`src/rtl/sensor_link_pkg.sv`:
```
// sensor_link_pkg: state encoding, default parameters and helpers for the sensor link sequencer.
package sensor_link_pkg;
   localparam int LINK_STATE_W = 4;
   localparam int DEF_D = 4;
   localparam int DEF_SETTLE_CYC = 1024;
   localparam int DEF_TRAIN_TIMEOUT = 4194304;
   localparam int DEF_LOSS_CYC = 16;
   localparam int DEF_MAX_RETRY = 3;
   localparam int DEF_BACKOFF_CYC = 4096;
   typedef enum logic [LINK_STATE_W-1:0] {
      S_IDLE = 4'd0, S_WAIT_RDY = 4'd1, S_SETTLE = 4'd2, S_START = 4'd3,
      S_TRAIN = 4'd4, S_CHECK = 4'd5, S_RETRY = 4'd6, S_BACKOFF = 4'd7,
      S_ARMED = 4'd8, S_STREAM = 4'd9, S_FAIL = 4'd10
   } link_state_e;
   function automatic int max3(input int a, input int b, input int c);
      return a > b ? (a > c ? a : c) : (b > c ? b : c);
   endfunction
endpackage

```
`src/rtl/link_cycle_timer.sv`:
```
// link_cycle_timer: down-counter reloaded while load is high; done marks the last cycle of a run.
module link_cycle_timer #(
   parameter int W = 8
) (
   input  logic         px_clk,
   input  logic         px_reset,
   input  logic         load,
   input  logic [W-1:0] val,
   output logic         done
);
   logic [W-1:0] cnt;
   always_ff @(posedge px_clk)
      if (px_reset) cnt <= '0;
      else if (load) cnt <= val;
      else if (cnt != '0) cnt <= cnt - W'(1);
   assign done = !load && cnt == '0;
endmodule

```
`src/rtl/sensor_link_ctrl.sv`:
```
// sensor_link_ctrl: LVDS sensor link bring-up sequencer with bounded retry and lock supervision.
// Define LINK_AUTO_RETRAIN_EN to retrain automatically on lock loss instead of failing.
module sensor_link_ctrl
   import sensor_link_pkg::*;
#(
   parameter int D             = DEF_D,
   parameter int SETTLE_CYC    = DEF_SETTLE_CYC,
   parameter int TRAIN_TIMEOUT = DEF_TRAIN_TIMEOUT,
   parameter int LOSS_CYC      = DEF_LOSS_CYC,
   parameter int MAX_RETRY     = DEF_MAX_RETRY,
   parameter int BACKOFF_CYC   = DEF_BACKOFF_CYC
) (
   input  logic                    px_clk,
   input  logic                    px_reset,
   input  logic                    enable,
   input  logic                    idelay_rdy,
   input  logic                    stream_req,
   input  logic [D-1:0]            train_lock,
   input  logic [D-1:0]            train_done,
   input  logic                    sen_vs_in,
   output logic                    train_start,
   output logic                    stream_on_out,
   output logic                    link_up,
   output logic                    link_fail,
   output logic [7:0]              retry_cnt,
   output logic [LINK_STATE_W-1:0] state_out
);
   localparam int TW = $clog2(max3(SETTLE_CYC, TRAIN_TIMEOUT, BACKOFF_CYC) + 1);
   localparam int LW = $clog2(LOSS_CYC + 1);
   link_state_e state;
   logic [TW-1:0] tmr_val;
   logic [LW-1:0] loss_cnt;
   logic tmr_run, tmr_done, vs_q, all_lock, all_done, abort;
   assign all_lock = &train_lock;
   assign all_done = &train_done;
   assign state_out = state;
   assign tmr_run = state inside {S_SETTLE, S_TRAIN, S_BACKOFF};
   // The timer is preloaded in the state preceding each timed state.
   always_comb tmr_val = state == S_WAIT_RDY ? TW'(SETTLE_CYC - 1) :
                         state == S_START    ? TW'(TRAIN_TIMEOUT - 1) : TW'(BACKOFF_CYC - 1);
   assign abort = !enable || (!idelay_rdy && !(state inside {S_IDLE, S_WAIT_RDY, S_FAIL}));
   link_cycle_timer #(.W(TW)) u_timer (
      .px_clk(px_clk), .px_reset(px_reset), .load(!tmr_run), .val(tmr_val), .done(tmr_done)
   );
   always_ff @(posedge px_clk) begin
      if (px_reset) begin
         state <= S_IDLE;
         train_start <= 1'b0;
         stream_on_out <= 1'b0;
         link_up <= 1'b0;
         link_fail <= 1'b0;
         retry_cnt <= '0;
         loss_cnt <= '0;
         vs_q <= 1'b0;
      end else begin
         vs_q <= sen_vs_in;
         train_start <= 1'b0;
         loss_cnt <= '0;
         if (abort) begin
            state <= S_IDLE;
            stream_on_out <= 1'b0;
            link_up <= 1'b0;
            retry_cnt <= '0;
         end else begin
            case (state)
               S_IDLE: state <= S_WAIT_RDY;
               S_WAIT_RDY: if (idelay_rdy) state <= S_SETTLE;
               S_SETTLE: if (tmr_done) begin
                  state <= S_START;
                  train_start <= 1'b1;
                  link_fail <= 1'b0;
                  retry_cnt <= '0;
               end
               S_START: state <= S_TRAIN;
               S_TRAIN: if (all_done) state <= S_CHECK; else if (tmr_done) state <= S_RETRY;
               S_CHECK: state <= all_lock ? S_ARMED : S_RETRY;
               S_RETRY: if (retry_cnt < 8'(MAX_RETRY)) begin
                  retry_cnt <= retry_cnt + 8'd1;
                  state <= S_BACKOFF;
               end else begin
                  link_fail <= 1'b1;
                  state <= S_FAIL;
               end
               S_BACKOFF: if (tmr_done) begin
                  state <= S_START;
                  train_start <= 1'b1;
               end
               S_ARMED: if (stream_req && vs_q && !sen_vs_in) begin
                  state <= S_STREAM;
                  stream_on_out <= 1'b1;
                  link_up <= 1'b1;
               end
               S_STREAM: if (!stream_req) begin
                  state <= S_ARMED;
                  stream_on_out <= 1'b0;
                  link_up <= 1'b0;
               end else if (!all_lock && loss_cnt == LW'(LOSS_CYC - 1)) begin
                  stream_on_out <= 1'b0;
                  link_up <= 1'b0;
`ifdef LINK_AUTO_RETRAIN_EN
                  retry_cnt <= '0;
                  state <= S_BACKOFF;
`else
                  link_fail <= 1'b1;
                  state <= S_FAIL;
`endif
               end else if (!all_lock) loss_cnt <= loss_cnt + LW'(1);
               default: ;
            endcase
         end
      end
   end
endmodule

```
`config.mk`:
```
export PLATFORM = asap7
export DESIGN_NAME = sensor_link_ctrl
export DESIGN_NICKNAME = d
export VERILOG_FILES = /design/src/rtl/sensor_link_pkg.sv /design/src/rtl/link_cycle_timer.sv /design/src/rtl/sensor_link_ctrl.sv
export SDC_FILE = /design/constraint.sdc
export NUM_CORES = 1
export LEC_CHECK = 0
export BUFFER_PORTS_ARGS = -buffer_cell BUFx2_ASAP7_75t_R
export CORE_UTILIZATION = 50
export CORNER = WC
export CTS_CLUSTER_DIAMETER = 50
export DETAILED_ROUTE_END_ITERATION = 6
export PLACE_DENSITY_LB_ADDON = 0.1
export SYNTH_ARGS = -nofsm -noshare
export SYNTH_HDL_FRONTEND = slang
export SYNTH_SLANG_ARGS = --single-unit
```
`constraint.sdc`:
```
# times in ps, capacitances in fF
create_clock -name px_clk -period 495 [get_ports px_clk]
set_clock_uncertainty 15 [all_clocks]
set_input_delay 49.5 -clock px_clk [delete_from_list [all_inputs] [get_ports px_clk]]
set_output_delay 49.5 -clock px_clk [all_outputs]
set_load 2 [all_outputs]
```
# Word level (Yosys, flattened, before mapping)

Index checks and enable logic that the tools add are counted.

Register bits: 44
Output and inout port bits: 16

Add/subtract/negate cells: 3
Order comparisons: 1
Equality and inequality tests: 22
Multiplexer cells: 27
Bitwise logic cells: 4
Reductions and logical operators: 30

Operator list:

| kind                  | number |
|---|---|
| $mux 23               | 2 |
| $mux 22               | 2 |
| $mux 4                | 9 |
| $pmux 4 s9            | 1 |
| $logic_not 23->1      | 1 |
| $reduce_bool 23->1    | 1 |
| $sub 23x1->23 const B | 1 |
| $eq 4x3->1 const B    | 4 |
| $mux 8                | 2 |
| $pmux 8 s2            | 1 |
| $ne 2x2->1 const B    | 7 |
| $eq 4x4->1 const B    | 3 |
| $reduce_and 6->1      | 2 |
| $reduce_bool 3->1     | 3 |
| $reduce_bool 9->1     | 1 |
| $add 8x1->8 const B   | 1 |
| $eq 4x2->1 const B    | 2 |
| $lt 8x2->1 const B    | 1 |
| $mux 1                | 8 |
| $reduce_and 4->1      | 2 |
| $ne 3x3->1 const B    | 2 |
| $reduce_and 3->1      | 2 |
| $reduce_or 6->1       | 1 |
| $add 5x1->5 const B   | 1 |
| 13 further kinds      | 27 |

# Logic depth before layout (Yosys ltp)

Gate-level depths: netlist (run 1).

Depth in word-level cells: 7
Depth in mapped cells: 8
Mapped depth without buffers: 6

# Modules after synthesis

Synthesis (run 1) repeated with hierarchy kept, for this count alone.

Cell total of the unflattened synthesis: 299
Area, all modules: 38.477 um^2

By module, submodules not included:

| module           | instances | cells an instance | area each (um^2) | seq. area each (um^2) |
|---|---|---|---|---|
| link_cycle_timer | 1         | 150               | 20.266           | 6.707 |
| sensor_link_ctrl | 1         | 149               | 18.210           | 6.124 |

# Worst setup path before layout (run 1)

No wires, ideal clock.

Path type: register to register
Start: reg u_timer.cnt[14]
End: reg retry_cnt[7]
Setup time: 29.9 ps
Arrival time: 411.6 ps
Slack: 38.5 ps
Stages on the path, launching flop included: 7
Buffers on the path: 0
Cell sequence: DFFHQNx1 -> AND5x2 -> AND4x2 -> NAND3x2 -> OA21x2 -> OR5x1 -> AOI21x1

Longest elaborated chain between the ends: 4

Ends and longest elaborated chain:

| element                    | RTL line               | RTL |
|---|---|---|
| start, declared            | link_cycle_timer.sv:11 | `logic [W-1:0] cnt;` |
| start signal, assigned     | link_cycle_timer.sv:14 | `else if (load) cnt <= val;` |
| start signal, assigned     | link_cycle_timer.sv:15 | `else if (cnt != '0) cnt <= cnt - W'(1);` |
| $logic_not 23->1           | link_cycle_timer.sv:16 | `assign done = !load && cnt == '0;` |
| $logic_and 1x1->1          | link_cycle_timer.sv:16 |  |
| $ne 2x2->1 (no line)       | --                     |  |
| $reduce_and 3->1 (no line) | --                     |  |
| end signal, assigned       | sensor_link_ctrl.sv:78 | `retry_cnt <= retry_cnt + 8'd1;` |
| end, declared              | sensor_link_ctrl.sv:25 | `output logic [7:0] retry_cnt,` |

Every way passes these cells.
A chain may end at the register's enable or synchronous reset.

# Worst setup path after layout (run 1)

Start: reg u_timer.cnt[3]
End: reg state[0], in the netlist state_out[0]

Longest elaborated chain between the ends: 4
Elaborated cells on any way between the ends: 5

Ends and longest elaborated chain:

| element                                                   | RTL line               | RTL |
|---|---|---|
| $logic_not 23->1 (*)                                      | link_cycle_timer.sv:16 |  |
| $logic_and 1x1->1 (*)                                     | link_cycle_timer.sv:16 |  |
| $ne 3x3->1 (no line) / $ne 2x1->1 (equally long branches) | --                     |  |
| $reduce_and 6->1 (no line) (*)                            | --                     |  |
| end signal, assigned                                      | sensor_link_ctrl.sv:76 | `S_CHECK: state <= all_lock ? S_ARMED : S_RETRY;` |
| end, declared                                             | sensor_link_ctrl.sv:30 | `link_state_e state;` |

Mark *: on every way between the ends. The rest lies on a longest branch, timed or not.

==> results.md, run 1 <==
* Post-CTS Resized at 0
* Slowest stage cell, crit path: DFFHQNx1
* Vias at 2,659
* Hold Fails Final Rpt at 0
* Gpl congestion at 0.588
* Hpwl dp at 507 um
* Required @ worst endpoint at 542 ps
* CP Max Fanout at 11
* I/O pins at 30
* Power Dens Cells at 4810 nW/um^2
* Mapped Cells at 285
* Die width at 10.6 um
* Grt total ovfl at 0
* Postcts setup bufs at 0
* Routed Antenna Nets at 0
* Number of antenna diodes at 0
* CP Buf/Inv Count at 0
* Die Area at 113 um^2
* Drt drc at 0
* GR Util All Layers at 7.54%
* DRT iter0 DRCs at 51
* Max_cap viols at 0
* Routed wire length at 677 um
* CP arrival at 523 ps
* Maximum number of pins on one net before global-route repair at 14
* Tcrit/Tclk final at 96.2%
* Core ar. at 71.9 um^2
* Largest vdd supply drop at 0.00138 V
* Slew at the pin with the worst max-slew slack at 146 ps
* DRT Pass-1 Iters at 4
* Distinct cells, synth at 35
* Layout area overhead at 15.4%
* WL per Instance at 1.70 um
* H-Tree Depth at 2
* First-pass GRT wire length at 1110 um
* TNS Setup at 0 ps
* Num CTS Buffers at 5
* CTS tree: built
* CTS Sinks at 44
* Vias in the first global route at 2,487
* Slew Viols, Final at 0
* Max Fclk at 2.10 GHz
* Cell Chain, Critical Path: AND5x2 -> AND4x1 -> NAND3x1 -> AO211x2 -> OR4x1 -> AND3x1
* Vias/cell at 6.68
* RSZ-0062 raised after global routing: no
* Syn Std Cell Area at 37.2 um^2
* Clk root buf: BUFx2
* Crit end category: register
* Worst rel slew slack at 54.4%
* Yosys warnings at 1
* Die Height at 10.6 um
* Dpl ws at 25.6 ps
* Num rows at 31
* FF+latch count, synth at 44
* Starting Density at 51.7%
* Hold_buf cts at 5
* Crit path launch type: register
* Family with the most delay on the worst path: simple AND/OR/NAND/NOR gates
* CTS max path bufs at 2
* Mapped Avg Cell Area at 0.130 um^2
* Buffers on Ports at 29
* Share of cells above drive strength 1 at 46.1%
* CP max stage delay at 103 ps
* Worst-path clk slew at 65 ps
* Nets at 349
* Endpoints failing setup at 0
* Outcome: completed
* Type of the worst setup path: reg2reg
* Hold Path Class: in2reg
* Min setup slack post-route at 18.7 ps
* Leak at 0.575 uW
* Worst skew pair latency at 84 ps
* Post-Syn Nets at 299
* Sequential share of the synthesized area at 34.5%
* Final-layout fill cell count at 446
* Minimum clock period at 476 ps
## logic make-up (layout without fill, tap and decap cells)
| family | after synthesis | after routing | share of synthesized area (%) |
|---|---|---|---|
| AND/OR/NAND/NOR | 121 | 121 | 32.8 |
| XOR/XNOR | 23 | 23 | 9.97 |
| flip-flops | 44 | 44 | 34.5 |
| AO/OA/AOI/OAI | 56 | 56 | 16.2 |
| buffers and inverters | 41 | 92 | 6.48 |
## synth_stat cells, drive strengths merged
master / n / share of area, %
AND2: 24 / 5.7
AND3: 26 / 6.2
AND4: 22 / 6.3
AND5: 7 / 3.1
AO21: 16 / 3.8
AO211: 1 / 0.63
AO22: 1 / 0.35
AO32: 4 / 1.3
AOI21: 5 / 1.6
AOI211: 1 / 0.47
BUF: 16 / 3.4
DFFHQN: 44 / 35
INV: 25 / 3.1
NAND2: 13 / 3.1
NAND3: 4 / 2.1
NOR2: 6 / 1.4
OA21: 17 / 4.7
OA211: 7 / 2.2
OAI21: 3 / 0.94
OAI22: 1 / 0.39
OR2: 1 / 0.24
OR3: 10 / 2.4
OR4: 6 / 1.7
OR5: 2 / 0.63
XNOR2: 19 / 8.2
XOR2: 4 / 1.7
## per-layer routing
| layer | GRT usage, % | wire, um |
|---|---|---|
| M3 | 15.2 | 329 |
| M7 | 0 | 0 |
| M4 | 1.85 | 36 |
| M5 | 2.19 | 21 |
| M6 | 0 | 0 |
| M2 | 17.2 | 289 |
## worst min-delay path, cell delays in order
cell	delay (ps)
BUFx2	19
BUFx2	29
BUFx2	31
AOI21x1	12
## final timing paths
check / slack [ps] / cells after the start / to / start
worst max-delay path: 19 / 6 / state_out[0]$_SDFFE_PP0P_ / u_timer.cnt[3]$_SDFFE_PP0P_
worst min-delay path: 11 / 4 / u_timer.cnt[0]$_SDFFE_PP0P_ / px_reset
worst max register to register: 19 / 6 / state_out[0]$_SDFFE_PP0P_ / u_timer.cnt[3]$_SDFFE_PP0P_
worst min register to register: 69 / 1 / retry_cnt[7]$_SDFFE_PP0P_ / retry_cnt[7]$_SDFFE_PP0P_
## layout by cell type (no fill, tap or decap), drive strengths merged
| cell | count |
|---|---|
| BUF | 67 |
| DFFHQN | 44 |
| AND3 | 26 |
| INV | 25 |
| AND2 | 24 |
| AND4 | 22 |
| XNOR2 | 19 |
| OA21 | 17 |
| AO21 | 16 |
| NAND2 | 13 |
| OR3 | 10 |
| OA211 | 7 |
| AND5 | 7 |
| NOR2 | 6 |
| OR4 | 6 |
| AOI21 | 5 |
| XOR2 | 4 |
| AO32 | 4 |
| NAND3 | 4 |
| OAI21 | 3 |
| OR5 | 2 |
| AO22 | 1 |
| AOI211 | 1 |
| OR2 | 1 |
| OAI22 | 1 |
| AO211 | 1 |
## report_power, final
group / switching, uW / total, uW / internal, uW / leakage [uW]
logic: 29.1 / 61.0 / 31.5 / 0.442
clock network: 26.5 / 50.7 / 24.2 / 0.0151
registers: 4.56 / 94.6 / 89.9 / 0.118
## registers in the layout (all words and copies together) (netlist names)
signal	flops
state_out	4
train_start	1
link_up	1
u_timer.cnt	23
loss_cnt	5
link_fail	1
retry_cnt	8
vs_q	1
## cell type report
| type | instances | area (um^2) | share of cell area [%] |
|---|---|---|---|
| multi-input cells | 200 | 21.9 | 51.1 |
| well taps | 62 | 1.81 | 4.22 |
| repair buffers | 59 | 4.30 | 10.0 |
| clock buffers | 8 | 0.889 | 2.07 |
| flip-flops and latches | 44 | 12.8 | 29.9 |
| inverters | 25 | 1.14 | 2.65 |
## stage by stage
stage	util, %	hold WS, ps	cells	total power (uW)	cell area (um^2)
after floorplan	-	25.8	285	147	37.1
after global placement	57.9	64.5	385	158	41.6
after detailed placement	57.9	65.9	385	158	41.6
after CTS	59.7	8.70	398	207	42.9
after global routing	59.7	7.62	398	212	42.9
final	59.7	11.1	398	206	42.9
Note: power is estimated with default switching activity, not from simulation.
==> run 2: changes to the inputs <==
- CORE_UTILIZATION: 50 -> 55
==> results.md, run 2 (same netlist as run 1, synthesis figures left out) <==
* Layout area overhead at 16.5%
* Min setup slack post-route at 19.7 ps
* Hold Startpoint: px_reset
* Max Fclk at 2.10 GHz
* Hold slack at 9.48 ps
* Gpl congestion at 0.581
* Max_cap viols at 0
* CP Buf/Inv Count at 0
* Core ar. at 66.0 um^2
* Hold Fails Final Rpt at 0
* Max FFs per register at 23
* Clock power share at 31.2%
* Vias at 2,672
* Worst Setup SP: u_timer.cnt[15]$_SDFFE_PP0P_
* Postcts setup bufs at 0
* H-Tree Depth at 2
* Worst reg2reg path startpoint: u_timer.cnt[15]$_SDFFE_PP0P_
* Depth of the most critical reg-to-reg path at 6
* CP max stage delay at 108 ps
* Crit end category: register
* CP arrival at 526 ps
* Share of cells above drive strength 1 at 46.1%
* Vias/cell at 6.78
* Combinational power share at 27.0%
* Number of antenna diodes at 0
* Tcrit/Tclk final at 96.0%
* P_int at 163 uW
* First-pass GRT wire length at 1100 um
* Outcome: completed
* Reg power frac at 41.9%
* Worst skew pair latency at 87 ps
* Nets at 347
* Starting Density at 56.2%
* Num rows at 30
* Commonest non-fill, non-tap cell in the layout: BUFx2
* Cell Chain, Critical Path: AND5x2 -> AND4x2 -> NAND3x2 -> OA21x2 -> OR5x1 -> AOI21x1
* Type of the worst setup path: reg2reg
* Maximum number of pins on one net before global-route repair at 16
* Leak at 0.585 uW
* Instance count on the critical path at 6
* Vias in the first global route at 2,453
* Hpwl dp at 513 um
* Worst-path clk slew at 73 ps
* Largest register by flop count: u_timer.cnt
* Die Area at 104 um^2
* Die width at 10.2 um
* Top Registers: u_timer.cnt x23, retry_cnt x8, loss_cnt x5
* CTS tree: built
* Buffers on Ports at 29
* Worst rel slew slack at 56.2%
* Family with the most delay on the worst path: simple AND/OR/NAND/NOR gates
* Hold Path Class: in2reg
* Minimum clock period at 475 ps
* Largest vdd supply drop at 0.00180 V
* Setup slack, reg-to-reg at 20 ps
* Clk root buf: BUFx2
* I/O pins at 30
* Area after DPL at 41.4 um^2
* Power Dens Cells at 5260 nW/um^2
* Required @ worst endpoint at 546 ps
* CTS Sinks at 44
* Die Height at 10.2 um
* R2R Path End: retry_cnt[7]$_SDFFE_PP0P_
* Grt total ovfl at 0
* CP endpoint: retry_cnt[7]$_SDFFE_PP0P_
* Crit path launch type: register
* CP Max Fanout at 9
* Slowest stage cell, crit path: DFFHQNx1
* Routed wire length at 685 um
* Routed Antenna Nets at 0
* Endpoints failing setup at 0
* RSZ-0062 raised after global routing: no
* DRT Pass-1 Iters at 4
* WL per Instance at 1.74 um
* Num CTS Buffers at 5
* Most frequent cells in the layout: BUFx2 (61), DFFHQNx1 (44), AND3x1 (25)
* Slew at the pin with the worst max-slew slack at 140 ps
* Slew Viols, Final at 0
* GR Util All Layers at 8.29%
* CTS max path bufs at 2
* Switching Fraction at 28.3%
* Dpl ws at 26.1 ps
* Finished layout cell area at 43.3 um^2
* DRT iter0 DRCs at 30
* Psw at 64.3 uW
* TNS Setup at 0 ps
* Drt drc at 0
## run 2: how the worst min path moves through the flow
| stage | to | slack, ps | cells past startpoint |
|---|---|---|---|
| 2_1_floorplan | u_timer.cnt[0]$_SDFFE_PP0P_ | 26 | 1 |
| 3_3_place_gp | u_timer.cnt[0]$_SDFFE_PP0P_ | 64 | 2 |
| 3_5_place_dp | u_timer.cnt[0]$_SDFFE_PP0P_ | 66 | 2 |
| 4_1_cts | link_fail$_SDFFE_PP0P_ | 8 | 4 |
| 5_1_grt | link_fail$_SDFFE_PP0P_ | 11 | 4 |
| 6_report | link_fail$_SDFFE_PP0P_ | 9 | 4 |
## run 2: metal layers
layer	GRT usage, %	wire (um)	vias up
M1	-	-	1104
M2	18.2	267	1424
M3	17.4	345	117
M4	2.12	52	27
M5	2.34	20	0
M6	0	0	0
M7	0	0	-
## run 2: layout make-up
type,instances,area [um^2]
fill,365,22.8
multi-input combinational,200,22.0
sequential,44,12.8
timing repair buffer,57,4.17
tap,60,1.75
clock buffer,7,1.24
inverter,25,1.14
clock inverter,1,0.102
## run 2: metrics by stage
step | util [%] | instances | power (uW)
floorplan | - | 285 | 147
global placement | 62.7 | 381 | 158
finish | 65.5 | 394 | 228
CTS | 65.3 | 394 | 227
detailed placement | 62.7 | 381 | 159
global route | 65.5 | 394 | 233
## run 2: worst reg2reg max path, delay by kind of cell (launching register included)
| family | cells | stage delay [ps] |
|---|---|---|
| compound gates | 2 | 78 |
| flops | 1 | 108 |
| simple gates | 4 | 256 |
## run 2: power groups by stage
stage | Combinational [uW] | Clock (uW) | Sequential, uW
global route | 63.7 | 73.6 | 95.9
CTS | 60.6 | 71.5 | 95.3
global placement | 59.5 | 0 | 98.6
finish | 61.4 | 70.9 | 95.3
floorplan | 48.2 | 0 | 99.3
detailed placement | 59.9 | 0 | 98.7
## run 2: what timing repair did
| item | 4_1_cts | 5_1_grt |
|---|---|---|
| endpoints found under the setup margin | 0 | 2 |
| hold buffers | 5 | 0 |
| hold endpoints to repair | 4 | 0 |
| gates resized for setup | 0 | 1 |
==> run 3: changes to the inputs <==
- ABC_AREA: default -> 1
==> results.md, run 3 <==
* Die Area at 119 um^2
* H-Tree Depth at 2
* Most frequent cells in the layout: BUFx2 (44), DFFHQNx1 (43), INVx1 (41)
* M3 wire length at 329 um
* Nets at 389
* Share of the synthesized area in the top cell type at 29.4%
* Yosys warnings at 1
* Max FFs per register at 23
* Buffers on Ports at 29
* Maximum number of pins on one net before global-route repair at 17
* Drt drc at 0
* Distinct cells, synth at 30
* First-pass GRT wire length at 1180 um
* Gpl congestion at 0.542
* Routed Antenna Nets at 0
* Share of cells above drive strength 1 at 29.9%
* Crit path launch type: register
* M2 wire length at 326 um
* I/O pins at 30
* Top-count cell post-synth: DFFHQNx1
* Num CTS Buffers at 5
* Mapped Avg Cell Area at 0.126 um^2
* WL per Instance at 1.60 um
* Vias/cell at 6.38
* Ranking of synthesized cells by area: DFFHQNx1 (29%), NAND2x1 (8.0%), NOR2x1 (7.8%), AOI21x1 (7.2%), OAI21x1 (5.9%)
* DRT iter0 DRCs at 65
* Synth top cells by count: DFFHQNx1 (44), INVx1 (41), NAND2x1 (40), NOR2x1 (39), AOI21x1 (27)
* Worst-path clk slew at 58 ps
* CTS Sinks at 44
* Hold Fails Final Rpt at 0
* Vias in the first global route at 2,672
* Die width at 10.9 um
* Commonest non-fill, non-tap cell in the layout: BUFx2
* CTS tree: built
* DRT Pass-1 Iters at 2
* Vias at 2,801
* Clk root buf: BUFx2
* Power Dens Cells at 3330 nW/um^2
* Tcrit/Tclk final at 95.8%
* Required @ worst endpoint at 540 ps
* Core ar. at 76.5 um^2
* Post-Syn Nets at 361
* Largest vdd supply drop at 0.00147 V
* RSZ-0062 raised after global routing: no
* Outcome: completed
* Slew Viols, Final at 0
* GR Util All Layers at 7.47%
* Yosys top cell by area: DFFHQNx1
* Leak at 0.573 uW
* Mapped Cells at 347
* Top Registers: u_timer.cnt x23, retry_cnt x8, loss_cnt x5
* R2R Path End: u_timer.cnt[20]$_SDFFE_PP0P_
* Worst skew pair latency at 82 ps
* Num rows at 32
* CP arrival at 519 ps
* TNS Setup at 0 ps
* Setup slack, reg-to-reg at 21 ps
* Total Power at 156 uW
* CTS max path bufs at 2
* Routed wire length at 701 um
* Type of the worst setup path: reg2reg
* Grt total ovfl at 0
* Max_cap viols at 0
* Layout Cells excl Fill at 439
* Hpwl dp at 562 um
* Crit end category: register
* Number of antenna diodes at 0
* Starting Density at 57.0%
* Synth Flop Type: DFFHQNx1
* Post-layout util at 61.4%
* Worst reg2reg path startpoint: state_out[3]$_SDFFE_PP0P_
* Endpoints failing setup at 0
* FF+latch count, synth at 44
* Worst Setup SP: state_out[3]$_SDFFE_PP0P_
* WL M4 at 31 um
* Hold slack at 10.1 ps
* CP endpoint: u_timer.cnt[20]$_SDFFE_PP0P_
* Die Height at 10.9 um
* Asr flop ratio synth at 0%
* Hold Path Class: in2reg
* CP Max Fanout at 16
* Minimum clock period at 474 ps
* Layout area overhead at 7.69%
* Max Fclk at 2.11 GHz
* Depth of the most critical reg-to-reg path at 8
* Worst rel slew slack at 46.5%
* Slew at the pin with the worst max-slew slack at 171 ps
* Sequential share of the synthesized area at 29.4%
* Largest register by flop count: u_timer.cnt
* Cell total after placement at 428
* Syn Std Cell Area at 43.6 um^2
run 3: cell count changes after synthesis, moves of 12 or more:
cell / previous run / this run
NOR2x1: 6 / 39
NAND2x1: 13 / 40
AOI21x1: 5 / 27
INVx1: 22 / 41
OAI21x1: 3 / 22
AO21x1: 16 / 3
OA21x2: 17 / 4
AND4x1: 15 / 3
XNOR2x2: 18 / 6
run 3: what timing repair did:
action / CTS / global route
endpoints found under the setup margin: 0 / 13
gates resized for setup: 0 / 2
hold buffers: 3 / 1
endpoints found under the hold margin: 2 / 1
setup buffers: 0 / 0
run 3: worst min path at each step:
stage | startpoint | endpoint | slack (ps) | depth (start not counted)
after CTS | sen_vs_in | vs_q$_SDFF_PP0_ | 4 | 3
after detailed placement | px_reset | link_fail$_SDFFE_PP0P_ | 60 | 2
after floorplan | px_reset | link_fail$_SDFFE_PP0P_ | 26 | 1
after global placement | px_reset | link_fail$_SDFFE_PP0P_ | 59 | 2
final | px_reset | link_fail$_SDFFE_PP0P_ | 10 | 4
after global routing | px_reset | link_fail$_SDFFE_PP0P_ | 4 | 4
run 3: area by class of cell:
class | instances | area (um^2)
sequential | 44 | 12.8
timing repair buffer | 39 | 2.89
inverter | 48 | 2.35
fill | 430 | 29.6
clock buffer | 7 | 0.642
tap | 64 | 1.87
multi-input combinational | 237 | 26.4
run 3: metal layers:
layer | vias up | share of wire [%] | track usage [%]
M7 | - | 0 | 0
M6 | 0 | 0 | 0
M5 | 0 | 2.0 | 1.53
M4 | 18 | 4.4 | 2.07
M3 | 81 | 47 | 14.7
M2 | 1537 | 47 | 17.9
M1 | 1165 | - | -
run 3: logic make-up (layout without fill, tap and decap cells):
family	count (synthesis)	after routing	synth area share (%)
AO/OA/AOI/OAI	72	72	19.7
buffers and inverters	66	94	10.1
XOR/XNOR	16	16	5.89
AND/OR/NAND/NOR	149	149	34.8
flip-flops	44	44	29.4
run 3: report_power, final:
group / switching [uW] / leakage [uW] / internal, uW
clock network: 25.2 / 0.00990 / 16.3
registers: 3.04 / 0.119 / 84.0
logic: 15.4 / 0.444 / 11.7
run 3: critical path: stages (launching register included):
cell and delay (ps):
DFFHQNx2 135, INVx8 24, NOR2x2 28, NAND2x1 37, AND3x1 55, BUFx5 56
OAI21x1 22, BUFx2 56, AOI21x1 24
run 3: through the flow:
stage,worst slack [ps],area [um^2]
6_report,20.7,46.9
5_1_grt,3.27,46.9
4_1_cts,5.34,46.8
3_5_place_dp,13.9,46.0
3_3_place_gp,19.5,46.0
2_1_floorplan,56.2,43.6
